`src/rtl/apb2axi_pkg.sv`:
```
// -----------------------------------------------------------------------------
// apb2axi_pkg
// Shared types and defaults for the APB-to-AXI bridge issue path.
//   issue_state_e      : issue scheduler FSM states
//   issue_req_t        : latched head request (direction + directory tag)
//   ISSUE_MAX_*_OSTD   : default outstanding-transaction caps per direction
//   ISSUE_TAG_W        : tag width carried in issue_req_t; raise it if the
//                        directory ever uses wider tags
// -----------------------------------------------------------------------------
package apb2axi_pkg;

   localparam int ISSUE_MAX_WR_OSTD = 4;
   localparam int ISSUE_MAX_RD_OSTD = 4;
   localparam int ISSUE_TAG_W       = 4;

   typedef enum logic [1:0] {
      ISSUE_IDLE  = 2'd0,
      ISSUE_ISSUE = 2'd1,
      ISSUE_DRAIN = 2'd2
   } issue_state_e;

   typedef struct packed {
      logic                   is_write;
      logic [ISSUE_TAG_W-1:0] tag;
   } issue_req_t;

endpackage

```
`src/rtl/apb2axi_issue_ctrl_if.sv`:
```
// -----------------------------------------------------------------------------
// apb2axi_issue_ctrl_if
// Handshake bundle around the issue scheduler:
//   pending_* : directory head request (valid/is_write/tag in, ready out)
//   issue_*   : request towards txn_mgr (valid/is_write/tag/axi_id out, ready in)
// Modports:
//   master : environment side (drives pending request, accepts issues)
//   slave  : the issue scheduler
// -----------------------------------------------------------------------------
interface apb2axi_issue_ctrl_if #(
   parameter int TAG_W    = 4,
   parameter int AXI_ID_W = 4
);
   logic                pending_valid;
   logic                pending_is_write;
   logic [TAG_W-1:0]    pending_tag;
   logic                pending_ready;

   logic                issue_valid;
   logic                issue_is_write;
   logic [TAG_W-1:0]    issue_tag;
   logic [AXI_ID_W-1:0] issue_axi_id;
   logic                issue_ready;

   modport master (
      output pending_valid, pending_is_write, pending_tag, issue_ready,
      input  pending_ready, issue_valid, issue_is_write, issue_tag, issue_axi_id
   );

   modport slave (
      input  pending_valid, pending_is_write, pending_tag, issue_ready,
      output pending_ready, issue_valid, issue_is_write, issue_tag, issue_axi_id
   );
endinterface

```
`src/rtl/apb2axi_id_alloc.sv`:
```
// -----------------------------------------------------------------------------
// apb2axi_id_alloc
// Per-direction AXI ID allocator: in-flight bitmap, lowest-free priority
// encoder, ID->tag table, outstanding count and sticky error flag.
// Ports:
//   clk, rst_n             : clock, asynchronous active-low reset
//   alloc_en, alloc_tag    : take alloc_id and record its owning tag
//   credit                 : an ID may be allocated this cycle
//   alloc_id               : lowest free ID of the registered bitmap
//   done_valid, done_id    : completion for an ID
//   done_tag               : tag owning done_id (combinational)
//   cnt                    : outstanding count
//   err                    : completion for a non-in-flight ID was seen
// -----------------------------------------------------------------------------
module apb2axi_id_alloc #(
   parameter int ID_W     = 4,
   parameter int TAG_W    = 4,
   parameter int MAX_OSTD = 4
) (
   input  logic             clk,
   input  logic             rst_n,
   input  logic             alloc_en,
   input  logic [TAG_W-1:0] alloc_tag,
   output logic             credit,
   output logic [ID_W-1:0]  alloc_id,
   input  logic             done_valid,
   input  logic [ID_W-1:0]  done_id,
   output logic [TAG_W-1:0] done_tag,
   output logic [ID_W:0]    cnt,
   output logic             err
);
   localparam int NUM_IDS = 1 << ID_W;

   logic [NUM_IDS-1:0] bitmap_reg, bitmap_next;
   logic [TAG_W-1:0]   tag_table_reg  [NUM_IDS];
   logic [TAG_W-1:0]   tag_table_next [NUM_IDS];
   logic [ID_W:0]      cnt_reg, cnt_next;
   logic               err_reg;
   logic               has_free;
   logic [ID_W-1:0]    free_id;
   logic               done_hit;

   // Lowest free ID; scanning downwards lets the lowest index win last.
   // Works on the registered bitmap, so an ID freed this cycle is only
   // allocatable from the next cycle on.
   always_comb begin
      has_free = 1'b0;
      free_id  = '0;
      for (int i = NUM_IDS - 1; i >= 0; i--) begin
         if (!bitmap_reg[i]) begin
            has_free = 1'b1;
            free_id  = ID_W'(i);
         end
      end
   end

   assign done_hit = done_valid & bitmap_reg[done_id];
   assign credit   = has_free & (cnt_reg < (ID_W+1)'(MAX_OSTD));
   assign alloc_id = free_id;
   assign done_tag = tag_table_reg[done_id];
   assign cnt      = cnt_reg;
   assign err      = err_reg;

   // A slot cannot be set and cleared in the same cycle: set needs the bit
   // clear, a counted completion needs it set.
   generate
      for (genvar gi = 0; gi < NUM_IDS; gi++) begin : g_slot
         logic set_bit, clr_bit;
         assign set_bit = alloc_en && (free_id == ID_W'(gi));
         assign clr_bit = done_hit && (done_id == ID_W'(gi));
         assign bitmap_next[gi]    = set_bit | (bitmap_reg[gi] & ~clr_bit);
         assign tag_table_next[gi] = set_bit ? alloc_tag : tag_table_reg[gi];
      end
   endgenerate

   // Accept and completion in the same cycle cancel out.
   assign cnt_next = cnt_reg + (ID_W+1)'(alloc_en) - (ID_W+1)'(done_hit);

   always_ff @(posedge clk or negedge rst_n) begin
      if (!rst_n) begin
         bitmap_reg <= '0;
         cnt_reg    <= '0;
         err_reg    <= 1'b0;
         for (int i = 0; i < NUM_IDS; i++) begin
            tag_table_reg[i] <= '0;
         end
      end else begin
         bitmap_reg <= bitmap_next;
         cnt_reg    <= cnt_next;
         err_reg    <= err_reg | (done_valid & ~bitmap_reg[done_id]);
         for (int i = 0; i < NUM_IDS; i++) begin
            tag_table_reg[i] <= tag_table_next[i];
         end
      end
   end

endmodule

```
`src/rtl/apb2axi_issue_ctrl.sv`:
```
// -----------------------------------------------------------------------------
// apb2axi_issue_ctrl
// Issue scheduler between the directory pop port and the transaction manager
// (AXI clock domain). Accepts the in-order head request, allocates the lowest
// free AXI ID of its direction, presents it to txn_mgr one cycle later, and
// frees IDs on B / RLAST completions, returning the owning tag.
// Ports:
//   aclk, aresetn              : clock, asynchronous active-low reset
//   bus (slave)                : pending_* head request, issue_* to txn_mgr
//   wr_done_valid/id, wr_done_tag : write completion and owning tag
//   rd_done_valid/id, rd_done_tag : read completion and owning tag
//   wr_ostd_cnt, rd_ostd_cnt   : outstanding counts
//   drain_req, drain_done      : quiesce handshake
//   err_sticky                 : completion for an ID not in flight
//   stall_cycles, issued_cnt   : statistics
// Build option: APB2AXI_ISSUE_STATS_EN enables the statistics counters;
// without it both statistics outputs are constant zero.
// -----------------------------------------------------------------------------
module apb2axi_issue_ctrl
   import apb2axi_pkg::*;
#(
   parameter int AXI_ID_W    = 4,
   parameter int TAG_W       = 4,
   parameter int MAX_WR_OSTD = ISSUE_MAX_WR_OSTD,
   parameter int MAX_RD_OSTD = ISSUE_MAX_RD_OSTD
) (
   input  logic                aclk,
   input  logic                aresetn,
   apb2axi_issue_ctrl_if.slave bus,
   input  logic                wr_done_valid,
   input  logic [AXI_ID_W-1:0] wr_done_id,
   output logic [TAG_W-1:0]    wr_done_tag,
   input  logic                rd_done_valid,
   input  logic [AXI_ID_W-1:0] rd_done_id,
   output logic [TAG_W-1:0]    rd_done_tag,
   output logic [AXI_ID_W:0]   wr_ostd_cnt,
   output logic [AXI_ID_W:0]   rd_ostd_cnt,
   input  logic                drain_req,
   output logic                drain_done,
   output logic                err_sticky,
   output logic [15:0]         stall_cycles,
   output logic [15:0]         issued_cnt
);
   issue_state_e        state_reg, state_next;
   issue_req_t          req_reg;
   logic [AXI_ID_W-1:0] id_reg;

   logic                wr_credit, rd_credit, credit_sel;
   logic [AXI_ID_W-1:0] wr_alloc_id, rd_alloc_id;
   logic                wr_err, rd_err;
   logic                accept;
   logic                pending_ready_c, issue_valid_c, drain_done_c;

   apb2axi_id_alloc #(.ID_W(AXI_ID_W), .TAG_W(TAG_W), .MAX_OSTD(MAX_WR_OSTD)) u_wr_alloc (
      .clk        (aclk),
      .rst_n      (aresetn),
      .alloc_en   (accept & bus.pending_is_write),
      .alloc_tag  (bus.pending_tag),
      .credit     (wr_credit),
      .alloc_id   (wr_alloc_id),
      .done_valid (wr_done_valid),
      .done_id    (wr_done_id),
      .done_tag   (wr_done_tag),
      .cnt        (wr_ostd_cnt),
      .err        (wr_err)
   );

   apb2axi_id_alloc #(.ID_W(AXI_ID_W), .TAG_W(TAG_W), .MAX_OSTD(MAX_RD_OSTD)) u_rd_alloc (
      .clk        (aclk),
      .rst_n      (aresetn),
      .alloc_en   (accept & ~bus.pending_is_write),
      .alloc_tag  (bus.pending_tag),
      .credit     (rd_credit),
      .alloc_id   (rd_alloc_id),
      .done_valid (rd_done_valid),
      .done_id    (rd_done_id),
      .done_tag   (rd_done_tag),
      .cnt        (rd_ostd_cnt),
      .err        (rd_err)
   );

   // Only the head's direction matters: a blocked head blocks everything.
   assign credit_sel = bus.pending_is_write ? wr_credit : rd_credit;
   assign accept     = pending_ready_c;

   // State register
   always_ff @(posedge aclk or negedge aresetn) begin
      if (!aresetn) state_reg <= ISSUE_IDLE;
      else          state_reg <= state_next;
   end

   // Next-state logic
   always_comb begin
      state_next = state_reg;
      case (state_reg)
         ISSUE_IDLE: begin
            if (drain_req)   state_next = ISSUE_DRAIN;
            else if (accept) state_next = ISSUE_ISSUE;
         end
         ISSUE_ISSUE: begin
            if (bus.issue_ready) state_next = drain_req ? ISSUE_DRAIN : ISSUE_IDLE;
         end
         ISSUE_DRAIN: begin
            if (!drain_req) state_next = ISSUE_IDLE;
         end
         default: state_next = ISSUE_IDLE;
      endcase
   end

   // Output logic
   always_comb begin
      pending_ready_c = 1'b0;
      issue_valid_c   = 1'b0;
      drain_done_c    = 1'b0;
      case (state_reg)
         ISSUE_IDLE:  pending_ready_c = bus.pending_valid & ~drain_req & credit_sel;
         ISSUE_ISSUE: issue_valid_c   = 1'b1;
         ISSUE_DRAIN: drain_done_c    = (wr_ostd_cnt == '0) && (rd_ostd_cnt == '0);
         default: ;
      endcase
   end

   // Issue payload, captured on accept and held through the ISSUE state.
   always_ff @(posedge aclk or negedge aresetn) begin
      if (!aresetn) begin
         req_reg <= '0;
         id_reg  <= '0;
      end else if (accept) begin
         req_reg.is_write <= bus.pending_is_write;
         req_reg.tag      <= ISSUE_TAG_W'(bus.pending_tag);
         id_reg           <= bus.pending_is_write ? wr_alloc_id : rd_alloc_id;
      end
   end

   assign bus.pending_ready  = pending_ready_c;
   assign bus.issue_valid    = issue_valid_c;
   assign bus.issue_is_write = req_reg.is_write;
   assign bus.issue_tag      = TAG_W'(req_reg.tag);
   assign bus.issue_axi_id   = id_reg;
   assign drain_done         = drain_done_c;
   assign err_sticky         = wr_err | rd_err;

`ifdef APB2AXI_ISSUE_STATS_EN
   logic [15:0] stall_cycles_reg, issued_cnt_reg;

   always_ff @(posedge aclk or negedge aresetn) begin
      if (!aresetn) begin
         stall_cycles_reg <= '0;
         issued_cnt_reg   <= '0;
      end else begin
         // Stalls count only while the head is waiting in IDLE.
         if (bus.pending_valid && !pending_ready_c && (state_reg == ISSUE_IDLE)
             && (stall_cycles_reg != 16'hFFFF))
            stall_cycles_reg <= stall_cycles_reg + 16'd1;
         if (issue_valid_c && bus.issue_ready)
            issued_cnt_reg <= issued_cnt_reg + 16'd1;
      end
   end

   assign stall_cycles = stall_cycles_reg;
   assign issued_cnt   = issued_cnt_reg;
`else
   assign stall_cycles = '0;
   assign issued_cnt   = '0;
`endif

endmodule

```
`src/flat_wrapper.sv`:
```
// flat-port wrapper written by rule: the top's interface ports become plain ports
module apb2axi_issue_ctrl_flat import apb2axi_pkg::*;
#(
   parameter int AXI_ID_W    = 4,
   parameter int TAG_W       = 4,
   parameter int MAX_WR_OSTD = ISSUE_MAX_WR_OSTD,
   parameter int MAX_RD_OSTD = ISSUE_MAX_RD_OSTD
)
  (aclk, aresetn, wr_done_valid, wr_done_id, wr_done_tag, rd_done_valid, rd_done_id, rd_done_tag, wr_ostd_cnt, rd_ostd_cnt, drain_req, drain_done, err_sticky, stall_cycles, issued_cnt, bus_pending_valid, bus_pending_is_write, bus_pending_tag, bus_issue_ready, bus_pending_ready, bus_issue_valid, bus_issue_is_write, bus_issue_tag, bus_issue_axi_id);
  apb2axi_issue_ctrl_if #(.TAG_W(TAG_W), .AXI_ID_W(AXI_ID_W)) bus_i ();
  input  logic aclk;
  input  logic aresetn;
  input  logic wr_done_valid;
  input  logic [AXI_ID_W-1:0] wr_done_id;
  output logic [TAG_W-1:0] wr_done_tag;
  input  logic rd_done_valid;
  input  logic [AXI_ID_W-1:0] rd_done_id;
  output logic [TAG_W-1:0] rd_done_tag;
  output logic [AXI_ID_W:0] wr_ostd_cnt;
  output logic [AXI_ID_W:0] rd_ostd_cnt;
  input  logic drain_req;
  output logic drain_done;
  output logic err_sticky;
  output logic [15:0] stall_cycles;
  output logic [15:0] issued_cnt;
  input wire logic [$bits(bus_i.pending_valid)-1:0] bus_pending_valid;
  input wire logic [$bits(bus_i.pending_is_write)-1:0] bus_pending_is_write;
  input wire logic [$bits(bus_i.pending_tag)-1:0] bus_pending_tag;
  input wire logic [$bits(bus_i.issue_ready)-1:0] bus_issue_ready;
  output wire logic [$bits(bus_i.pending_ready)-1:0] bus_pending_ready;
  output wire logic [$bits(bus_i.issue_valid)-1:0] bus_issue_valid;
  output wire logic [$bits(bus_i.issue_is_write)-1:0] bus_issue_is_write;
  output wire logic [$bits(bus_i.issue_tag)-1:0] bus_issue_tag;
  output wire logic [$bits(bus_i.issue_axi_id)-1:0] bus_issue_axi_id;
  assign bus_i.pending_valid = bus_pending_valid;
  assign bus_i.pending_is_write = bus_pending_is_write;
  assign bus_i.pending_tag = bus_pending_tag;
  assign bus_i.issue_ready = bus_issue_ready;
  assign bus_pending_ready = bus_i.pending_ready;
  assign bus_issue_valid = bus_i.issue_valid;
  assign bus_issue_is_write = bus_i.issue_is_write;
  assign bus_issue_tag = bus_i.issue_tag;
  assign bus_issue_axi_id = bus_i.issue_axi_id;
  apb2axi_issue_ctrl #(.AXI_ID_W(AXI_ID_W), .TAG_W(TAG_W), .MAX_WR_OSTD(MAX_WR_OSTD), .MAX_RD_OSTD(MAX_RD_OSTD)) u_core (.aclk(aclk), .aresetn(aresetn), .bus(bus_i), .wr_done_valid(wr_done_valid), .wr_done_id(wr_done_id), .wr_done_tag(wr_done_tag), .rd_done_valid(rd_done_valid), .rd_done_id(rd_done_id), .rd_done_tag(rd_done_tag), .wr_ostd_cnt(wr_ostd_cnt), .rd_ostd_cnt(rd_ostd_cnt), .drain_req(drain_req), .drain_done(drain_done), .err_sticky(err_sticky), .stall_cycles(stall_cycles), .issued_cnt(issued_cnt));
endmodule
```
`config.mk`:
```
export PLATFORM = asap7
export DESIGN_NAME = apb2axi_issue_ctrl_flat
export DESIGN_NICKNAME = d
export VERILOG_FILES = /design/src/rtl/apb2axi_pkg.sv /design/src/rtl/apb2axi_issue_ctrl_if.sv /design/src/rtl/apb2axi_id_alloc.sv /design/src/rtl/apb2axi_issue_ctrl.sv /design/src/flat_wrapper.sv
export SDC_FILE = /design/constraint.sdc
export NUM_CORES = 1
export LEC_CHECK = 0
export BUFFER_PORTS_ARGS = -buffer_cell BUFx3_ASAP7_75t_R
export CAP_MARGIN = 40
export CORE_MARGIN = 1
export CORE_UTILIZATION = 66
export CORNER = TC
export DETAILED_ROUTE_END_ITERATION = 8
export PLACE_DENSITY = 0.88
export SETUP_SLACK_MARGIN = 20.0
export SLEW_MARGIN = 0
export SYNTH_ARGS = -nofsm -noshare
export SYNTH_HDL_FRONTEND = slang
export SYNTH_HIERARCHICAL = 1
export SYNTH_MINIMUM_KEEP_SIZE = 0
export SYNTH_SLANG_ARGS = --single-unit
export TNS_END_PERCENT = 1
```
`constraint.sdc`:
```
# times in ps, capacitances in fF
create_clock -name aclk -period 780 [get_ports aclk]
set_clock_uncertainty 5 [all_clocks]
set_input_delay 39 -clock aclk [delete_from_list [all_inputs] [get_ports aclk]]
set_output_delay 39 -clock aclk [all_outputs]
set_load 1 [all_outputs]
```
==> flow_metrics.tcl, run 1 <==
set metrics [dict create \
    drt_iter0_drc 366 \
    critPathCaptureType "output port" \
    tns_ps 0 \
    cts_tree "done" \
    wl_per_cell_um 2.211 \
    multiInputGateArea_um2 76.38 \
    power.total_mw 0.7772 \
    initial_utilization_pct 67.15 \
    fin_crit_ps 502.7 \
    final_max_slew_viol_count 0 \
    clockRootBuffer "BUFx4" \
    fin_nets 1428 \
    cts_buffers 17 \
    viasPerCell 7.808 \
    ys_types 44 \
    critical_path_class "reg2out" \
    drive_gt1_share_pct 25.60 \
    clockBufferDepth 2 \
    utilization_pct 74.04 \
    wirelength_mm 3.387 \
    clk_pin_slew_worst_paths_ps 19 \
    powerDensity_nw_per_um2 4386 \
    async_flop_share_pct 100.0 \
    finalHoldWorstSlack_ps 3.370 \
    ys_ff_latch 183 \
    grt_max_degree 96 \
    fin_cells 1532 \
    antenna_left 0 \
    ir_drop_mv 2.815 \
    hpwlAfterDp_mm 2.300 \
    dieArea_um2 309.9 \
    path_max_fanout 10 \
    route.detailed.drc 0 \
    cts.sinks 183 \
    dpl.cell_count 1481 \
    vias 11960 \
    synth_area_um2 160.7 \
    rows 57 \
    worst_pin_slew_ps 237.6 \
    io_pins 83 \
    place_congestion 0.6018 \
    area_growth_pct 10.27 \
    dieWidth_um 17.60 \
    die_h_um 17.60 \
    relSlewSlack_pct 25.76 \
    hold_viol 0 \
    grt-ovfl-total 0 \
    power.leakage_nw 132.3 \
    synthesis.instances 1202 \
    layout_common_cells "DFFASRHQNx1 (183), TIEHIx1 (183), INVx1 (143), NAND2x1 (123), AO21x1 (103)" \
    finalSetupViolations 0 \
    outcome "complete, no violations" \
    ys_seq_area_share_pct 43.16 \
    antenna_cells 0 \
    fin_crit_sh_pct 64.45 \
    seq_area_um2 69.37 \
    grt_usage_pct 13.33 \
    crit_chain "OR4x1 > OR2x2 > OR3x1 > AND4x1 > AND2x2 > AO21x1 > NAND2x2 > INVx1 > BUFx3" \
    cts.htree.levels 4 \
    rsz0062_at_grt "no" \
    syn_area_per_cell_um2 0.1337 \
    cp.required_ps 736 \
    drt_first_pass_iters 4 \
    coreArea_um2 239.3 \
    numPortBuffers 50 \
    maxCapViolCount 0 \
    cp-start-kind "flip-flop" \
    dominantRegCellSynth "DFFASRHQNx1" \
    grt_pass1_wl_mm 5.305 \
    arrival_ps 459 \
    hold_class "in2reg" \
    cpMaxStageDelayCell "DFFASRHQNx1" \
    grt_pass1_vias 10360 \
    cpPeakStageDelay_ps 93 \
    fillers 1221 \
    fmax_ghz 1.989 \
    clock_latency_ps 87 \
    yosysWarnings 35 \
]
synthesized netlist by cell type, drive strengths merged (12+ instances only):
cell type  count  area, µm²
DFFASRHQN    183      69.37
INV          148      6.605
AO21         131      11.87
NAND2        128      11.49
BUF           99      8.179
AND3          92      8.048
OA211         83      9.681
OA21          72      7.348
NOR2          51      4.520
OR3           51      4.461
AND2          31      2.770
OR4           27      2.756
OAI21         19      2.216
OR2           15      1.312
AND4          12      1.254
stage by stage:
| stage | instance area [µm²] | setup slack, ps |
|---|---|---|
| after floorplan | 169.9 | 354.3 |
| after global routing | 177.2 | 263.2 |
| after global placement | 169.7 | 257.9 |
| after detailed placement | 170.2 | 258.7 |
| final | 177.2 | 277.3 |
| after CTS | 177.2 | 280.1 |
routing by layer:
metal | share of wire, % | vias up | wire (µm) | GRT usage, %
M7 | 0.030 | - | 1 | 0.07416
M6 | 0.059 | 2 | 2 | 0.08180
M5 | 3.7 | 3 | 125 | 4.008
M4 | 13 | 133 | 426 | 2.620
M3 | 52 | 1137 | 1763 | 28.21
M2 | 32 | 6439 | 1068 | 30.45
M1 | - | 4248 | - | -
logic make-up after synthesis:
| kind of cell | share of synthesized area (%) |
|---|---|
| other | 0.1089 |
| AO/OA/AOI/OAI | 22.10 |
| adder cells (fa/ha/maj) | 0.2540 |
| buffers and inverters | 9.199 |
| flip-flops | 43.16 |
| XOR/XNOR | 0.9979 |
| AND/OR/NAND/NOR | 24.18 |
worst paths after layout:
path,end,depth (start not counted),from,slack (ps)
hold reg to reg,u_core/u_rd_alloc/err,1,u_core/u_rd_alloc/err,50
max in group asynchronous,u_core/u_wr_alloc/tag_table_reg[32],5,aresetn,620
setup / recovery,bus_pending_ready,9,u_core/u_wr_alloc/bitmap_reg[3],277
min in group asynchronous,u_core/u_wr_alloc/bitmap_reg[5],4,aresetn,6
hold / removal,u_core/u_rd_alloc/err,5,rd_done_valid,3
setup reg to reg,u_core/u_rd_alloc/tag_table_reg[13],10,u_core/u_rd_alloc/bitmap_reg[7],302
worst max-delay path: cells and delay by family (launching register included):
kind | cells | cell delay (ps)
flops | 1 | 93
compound gates | 1 | 49
buf+inv | 2 | 34
simple gates | 6 | 194
final cells by class:
type	instances	share of cell area (%)
Sequential cell	183	39.14
Tie cell	215	5.306
Inverter	148	3.727
Clock inverter	10	0.9626
Timing Repair Buffer	73	3.686
Tap cell	114	1.876
Clock buffer	21	2.197
Multi-Input combinational cell	768	43.10
what timing repair did:
item	4_1_cts	5_1_grt
resized for setup	0	0
setup buffers	0	0
endpoints found under the hold margin	101	0
hold buffers	20	0
power by group:
part	internal, mW	leakage (nW)	total, mW	switching (mW)
Combinational	0.110	94.3	0.249	0.139
Clock	0.110	7.05	0.222	0.112
Sequential	0.262	31.0	0.307	0.0448
No activity file was read; power rests on OpenSTA's default activity.
==> run 2: changes to the inputs <==
--- a/config.mk
+++ b/config.mk
@@ -5,13 +5,14 @@
 export SDC_FILE = /design/constraint.sdc
 export NUM_CORES = 1
 export LEC_CHECK = 0
+export ABC_AREA = 1
 export BUFFER_PORTS_ARGS = -buffer_cell BUFx3_ASAP7_75t_R
 export CAP_MARGIN = 40
 export CORE_MARGIN = 1
-export CORE_UTILIZATION = 66
+export CORE_UTILIZATION = 62
 export CORNER = TC
 export DETAILED_ROUTE_END_ITERATION = 8
-export PLACE_DENSITY = 0.88
+export PLACE_DENSITY = 0.83
 export SETUP_SLACK_MARGIN = 20.0
 export SLEW_MARGIN = 0
 export SYNTH_ARGS = -nofsm -noshare
==> constraint.sdc (replaced) <==
# times in ps, capacitances in fF
create_clock -name aclk -period 480 [get_ports aclk]
set_clock_uncertainty 5 [all_clocks]
set_input_delay 24 -clock aclk [delete_from_list [all_inputs] [get_ports aclk]]
set_output_delay 24 -clock aclk [all_outputs]
set_load 1 [all_outputs]
==> run 2 against run 1 <==
  * Clock-buffer cell count increased by 2
  * Synthesized cell count increased by 3.7%
  * Clock power increased by 64%
  * Final cell count increased by 7.0%
  * Sequential cell count unchanged
  * Register-to-register slack got worse by 270 ps
  * Hold slack got worse by 1.2 ps
==> flow_metrics.tcl, run 2 <==
set metrics [dict create \
    worst_pin_slew_ps 252.4 \
    wl_m4_um 493 \
    pre_cts_ws_ps 8.842 \
    tns_ps 0 \
    relSlewSlack_pct 21.12 \
    dominantRegCellSynth "DFFASRHQNx1" \
    clockRootBuffer "BUFx4" \
    reg2reg_depth 15 \
    clk_pin_slew_worst_paths_ps 18 \
    io_pins 83 \
    hold_class "in2reg" \
    syn_area_per_cell_um2 0.1365 \
    synthesis.instances 1246 \
    setup_ws_ps 30.07 \
    maxCapViolCount 0 \
    rsz0062_at_grt "yes" \
    whs_path_depth 5 \
    fin_cells 1640 \
    wl_m2_mm 1.189 \
    wl_m3_mm 1.787 \
    cp.required_ps 552 \
    place_congestion 0.5986 \
    final_area_um2 190.9 \
    viasPerCell 7.235 \
    numPortBuffers 50 \
    synth_area_um2 170.1 \
    place_area_um2 183.6 \
    utilization_pct 70.14 \
    yosysWarnings 35 \
    final_max_slew_viol_count 0 \
    grt-ovfl-total 0 \
    wirelength_mm 3.532 \
    mostFrequentLayoutCell "NAND2x1" \
    vias 11870 \
    wl_per_cell_um 2.154 \
    cts.htree.levels 4 \
    fmax_ghz 2.223 \
    synth.most_common_cell "NAND2x1" \
    dieWidth_um 18.56 \
    pwr-share-clk_pct 26.3 \
    grt_usage_pct 12.65 \
    hold_viol 0 \
    hpwlAfterDp_mm 2.546 \
    cts_setup_buffers 0 \
    rows 61 \
    ys_seq_area_share_pct 40.78 \
    async_flop_share_pct 100.0 \
    finalHoldWorstSlack_ps 2.138 \
    path_max_fanout 9 \
    finalSetupViolations 0 \
    drt_first_pass_iters 4 \
    cts_tree "done" \
    ys_types 45 \
    ys_ff_latch 183 \
    grt_pass1_vias 10840 \
    cp-start-kind "flip-flop" \
    regToRegSetupSlack_ps 30 \
    dpl.cell_count 1580 \
    route.detailed.drc 0 \
    synth_common_cells "NAND2x1 (246), INVx1 (187), DFFASRHQNx1 (183)" \
    fin_nets 1527 \
    ir_drop_mv 6.665 \
    power.total_mw 1.384 \
    cts_buffers 17 \
    arrival_ps 522 \
    grt_pass1_wl_mm 5.594 \
    layout_common_cells "NAND2x1 (244), INVx1 (184), DFFASRHQNx1 (183), TIEHIx1 (183), OAI21x1 (120)" \
    powerDensity_nw_per_um2 7248 \
    p_sw_share_pct 40.39 \
    power.leakage_nw 138.1 \
    fin_crit_sh_pct 93.74 \
    coreArea_um2 272.2 \
    antenna_cells 0 \
    p_switching_mw 0.5588 \
    seq_power_share_pct 33.5 \
    grt_max_degree 95 \
    die_h_um 18.56 \
    internal_power_mw 0.8246 \
    drt_iter0_drc 281 \
    critPathCaptureType "flip-flop" \
    cts.sinks 183 \
    fin_crit_ps 449.9 \
    outcome "complete, no violations" \
    initial_utilization_pct 62.51 \
    antenna_left 0 \
    synth_largest_area_cell "DFFASRHQNx1" \
    area_growth_pct 12.20 \
    synth_area_leaders "DFFASRHQNx1 (41%), NAND2x1 (13%), OAI21x1 (8.2%), INVx1 (4.8%), NAND3x1 (3.9%)" \
    synth_top_cell_area_share_pct 40.78 \
    clock_latency_ps 86 \
    drive_gt1_share_pct 19.50 \
    dieArea_um2 344.6 \
    pwr-share-comb_pct 40.2 \
    critical_path_class "reg2reg" \
    clockBufferDepth 2 \
]
==> run 2: power by group through the flow <==
stage	clock network [mW]	logic (mW)	registers [mW]
2_1_floorplan	0	0.447	0.475
3_3_place_gp	0	0.543	0.470
3_5_place_dp	0	0.548	0.472
4_1_cts	0.364	0.554	0.463
5_1_grt	0.378	0.580	0.467
6_report	0.365	0.556	0.463
==> run 2: metal layers <==
| metal | part of all wire, % | track usage, % |
|---|---|---|
| M2 | 34 | 30.96 |
| M3 | 51 | 26.30 |
| M4 | 14 | 2.830 |
| M5 | 1.8 | 1.940 |
| M6 | 0 | 0 |
| M7 | 0 | 0 |
==> run 2: repair_timing <==
action,in CTS,in global routing
setup endpoints to repair,28,50
hold buffers,22,6
hold endpoints to repair,111,18
==> run 2: critical path, cell delays in order, from the launching register on <==
cell         delay (ps)
DFFASRHQNx1          74
INVx2                23
AND3x1               33
AND4x2               42
AOI21x1              20
NOR2x2               16
NOR2x2               18
NAND3x2              19
INVx2                19
INVx1                24
NOR2x2               18
AND2x6               30
INVx8                16
NOR2x2               28
NAND2x1              25
OAI21x1              16
==> run 2: logic make-up (layout without fill, tap and decap cells) <==
family | after synthesis | count (layout) | share of synthesized area [%]
DFF | 183 | 183 | 40.78
adders and majority gates | 2 | 2 | 0.2400
xor gates and xnor gates | 14 | 14 | 1.320
other | 4 | 215 | 0.1028
AOI/OAI and AO/OA | 307 | 307 | 21.42
and+or+nand+nor | 449 | 449 | 26.53
buffers and inverters | 287 | 348 | 9.616
==> run 2: layout make-up <==
| cell class | count | area, µm² |
|---|---|---|
| multi-input combinational | 772 | 84.37 |
| fill | 1438 | 81.27 |
| sequential | 183 | 69.37 |
| inverter | 209 | 9.944 |
| tie | 215 | 9.404 |
| timing repair buffer | 107 | 9.142 |
| clock buffer | 23 | 4.330 |
| tap | 122 | 3.558 |
| clock inverter | 9 | 0.7582 |
==> run 2: final timing paths <==
check | start | end
max | u_core/u_wr_alloc/bitmap_reg[9] | u_core/u_wr_alloc/tag_table_reg[53]
min | bus_pending_is_write | u_core/bus.issue_axi_id[3]
max reg2reg | u_core/u_wr_alloc/bitmap_reg[9] | u_core/u_wr_alloc/tag_table_reg[53]
min reg2reg | u_core/u_wr_alloc/err | u_core/u_wr_alloc/err
max in group asynchronous | aresetn | u_core/u_wr_alloc/tag_table_reg[43]
min in group asynchronous | aresetn | u_core/u_rd_alloc/err
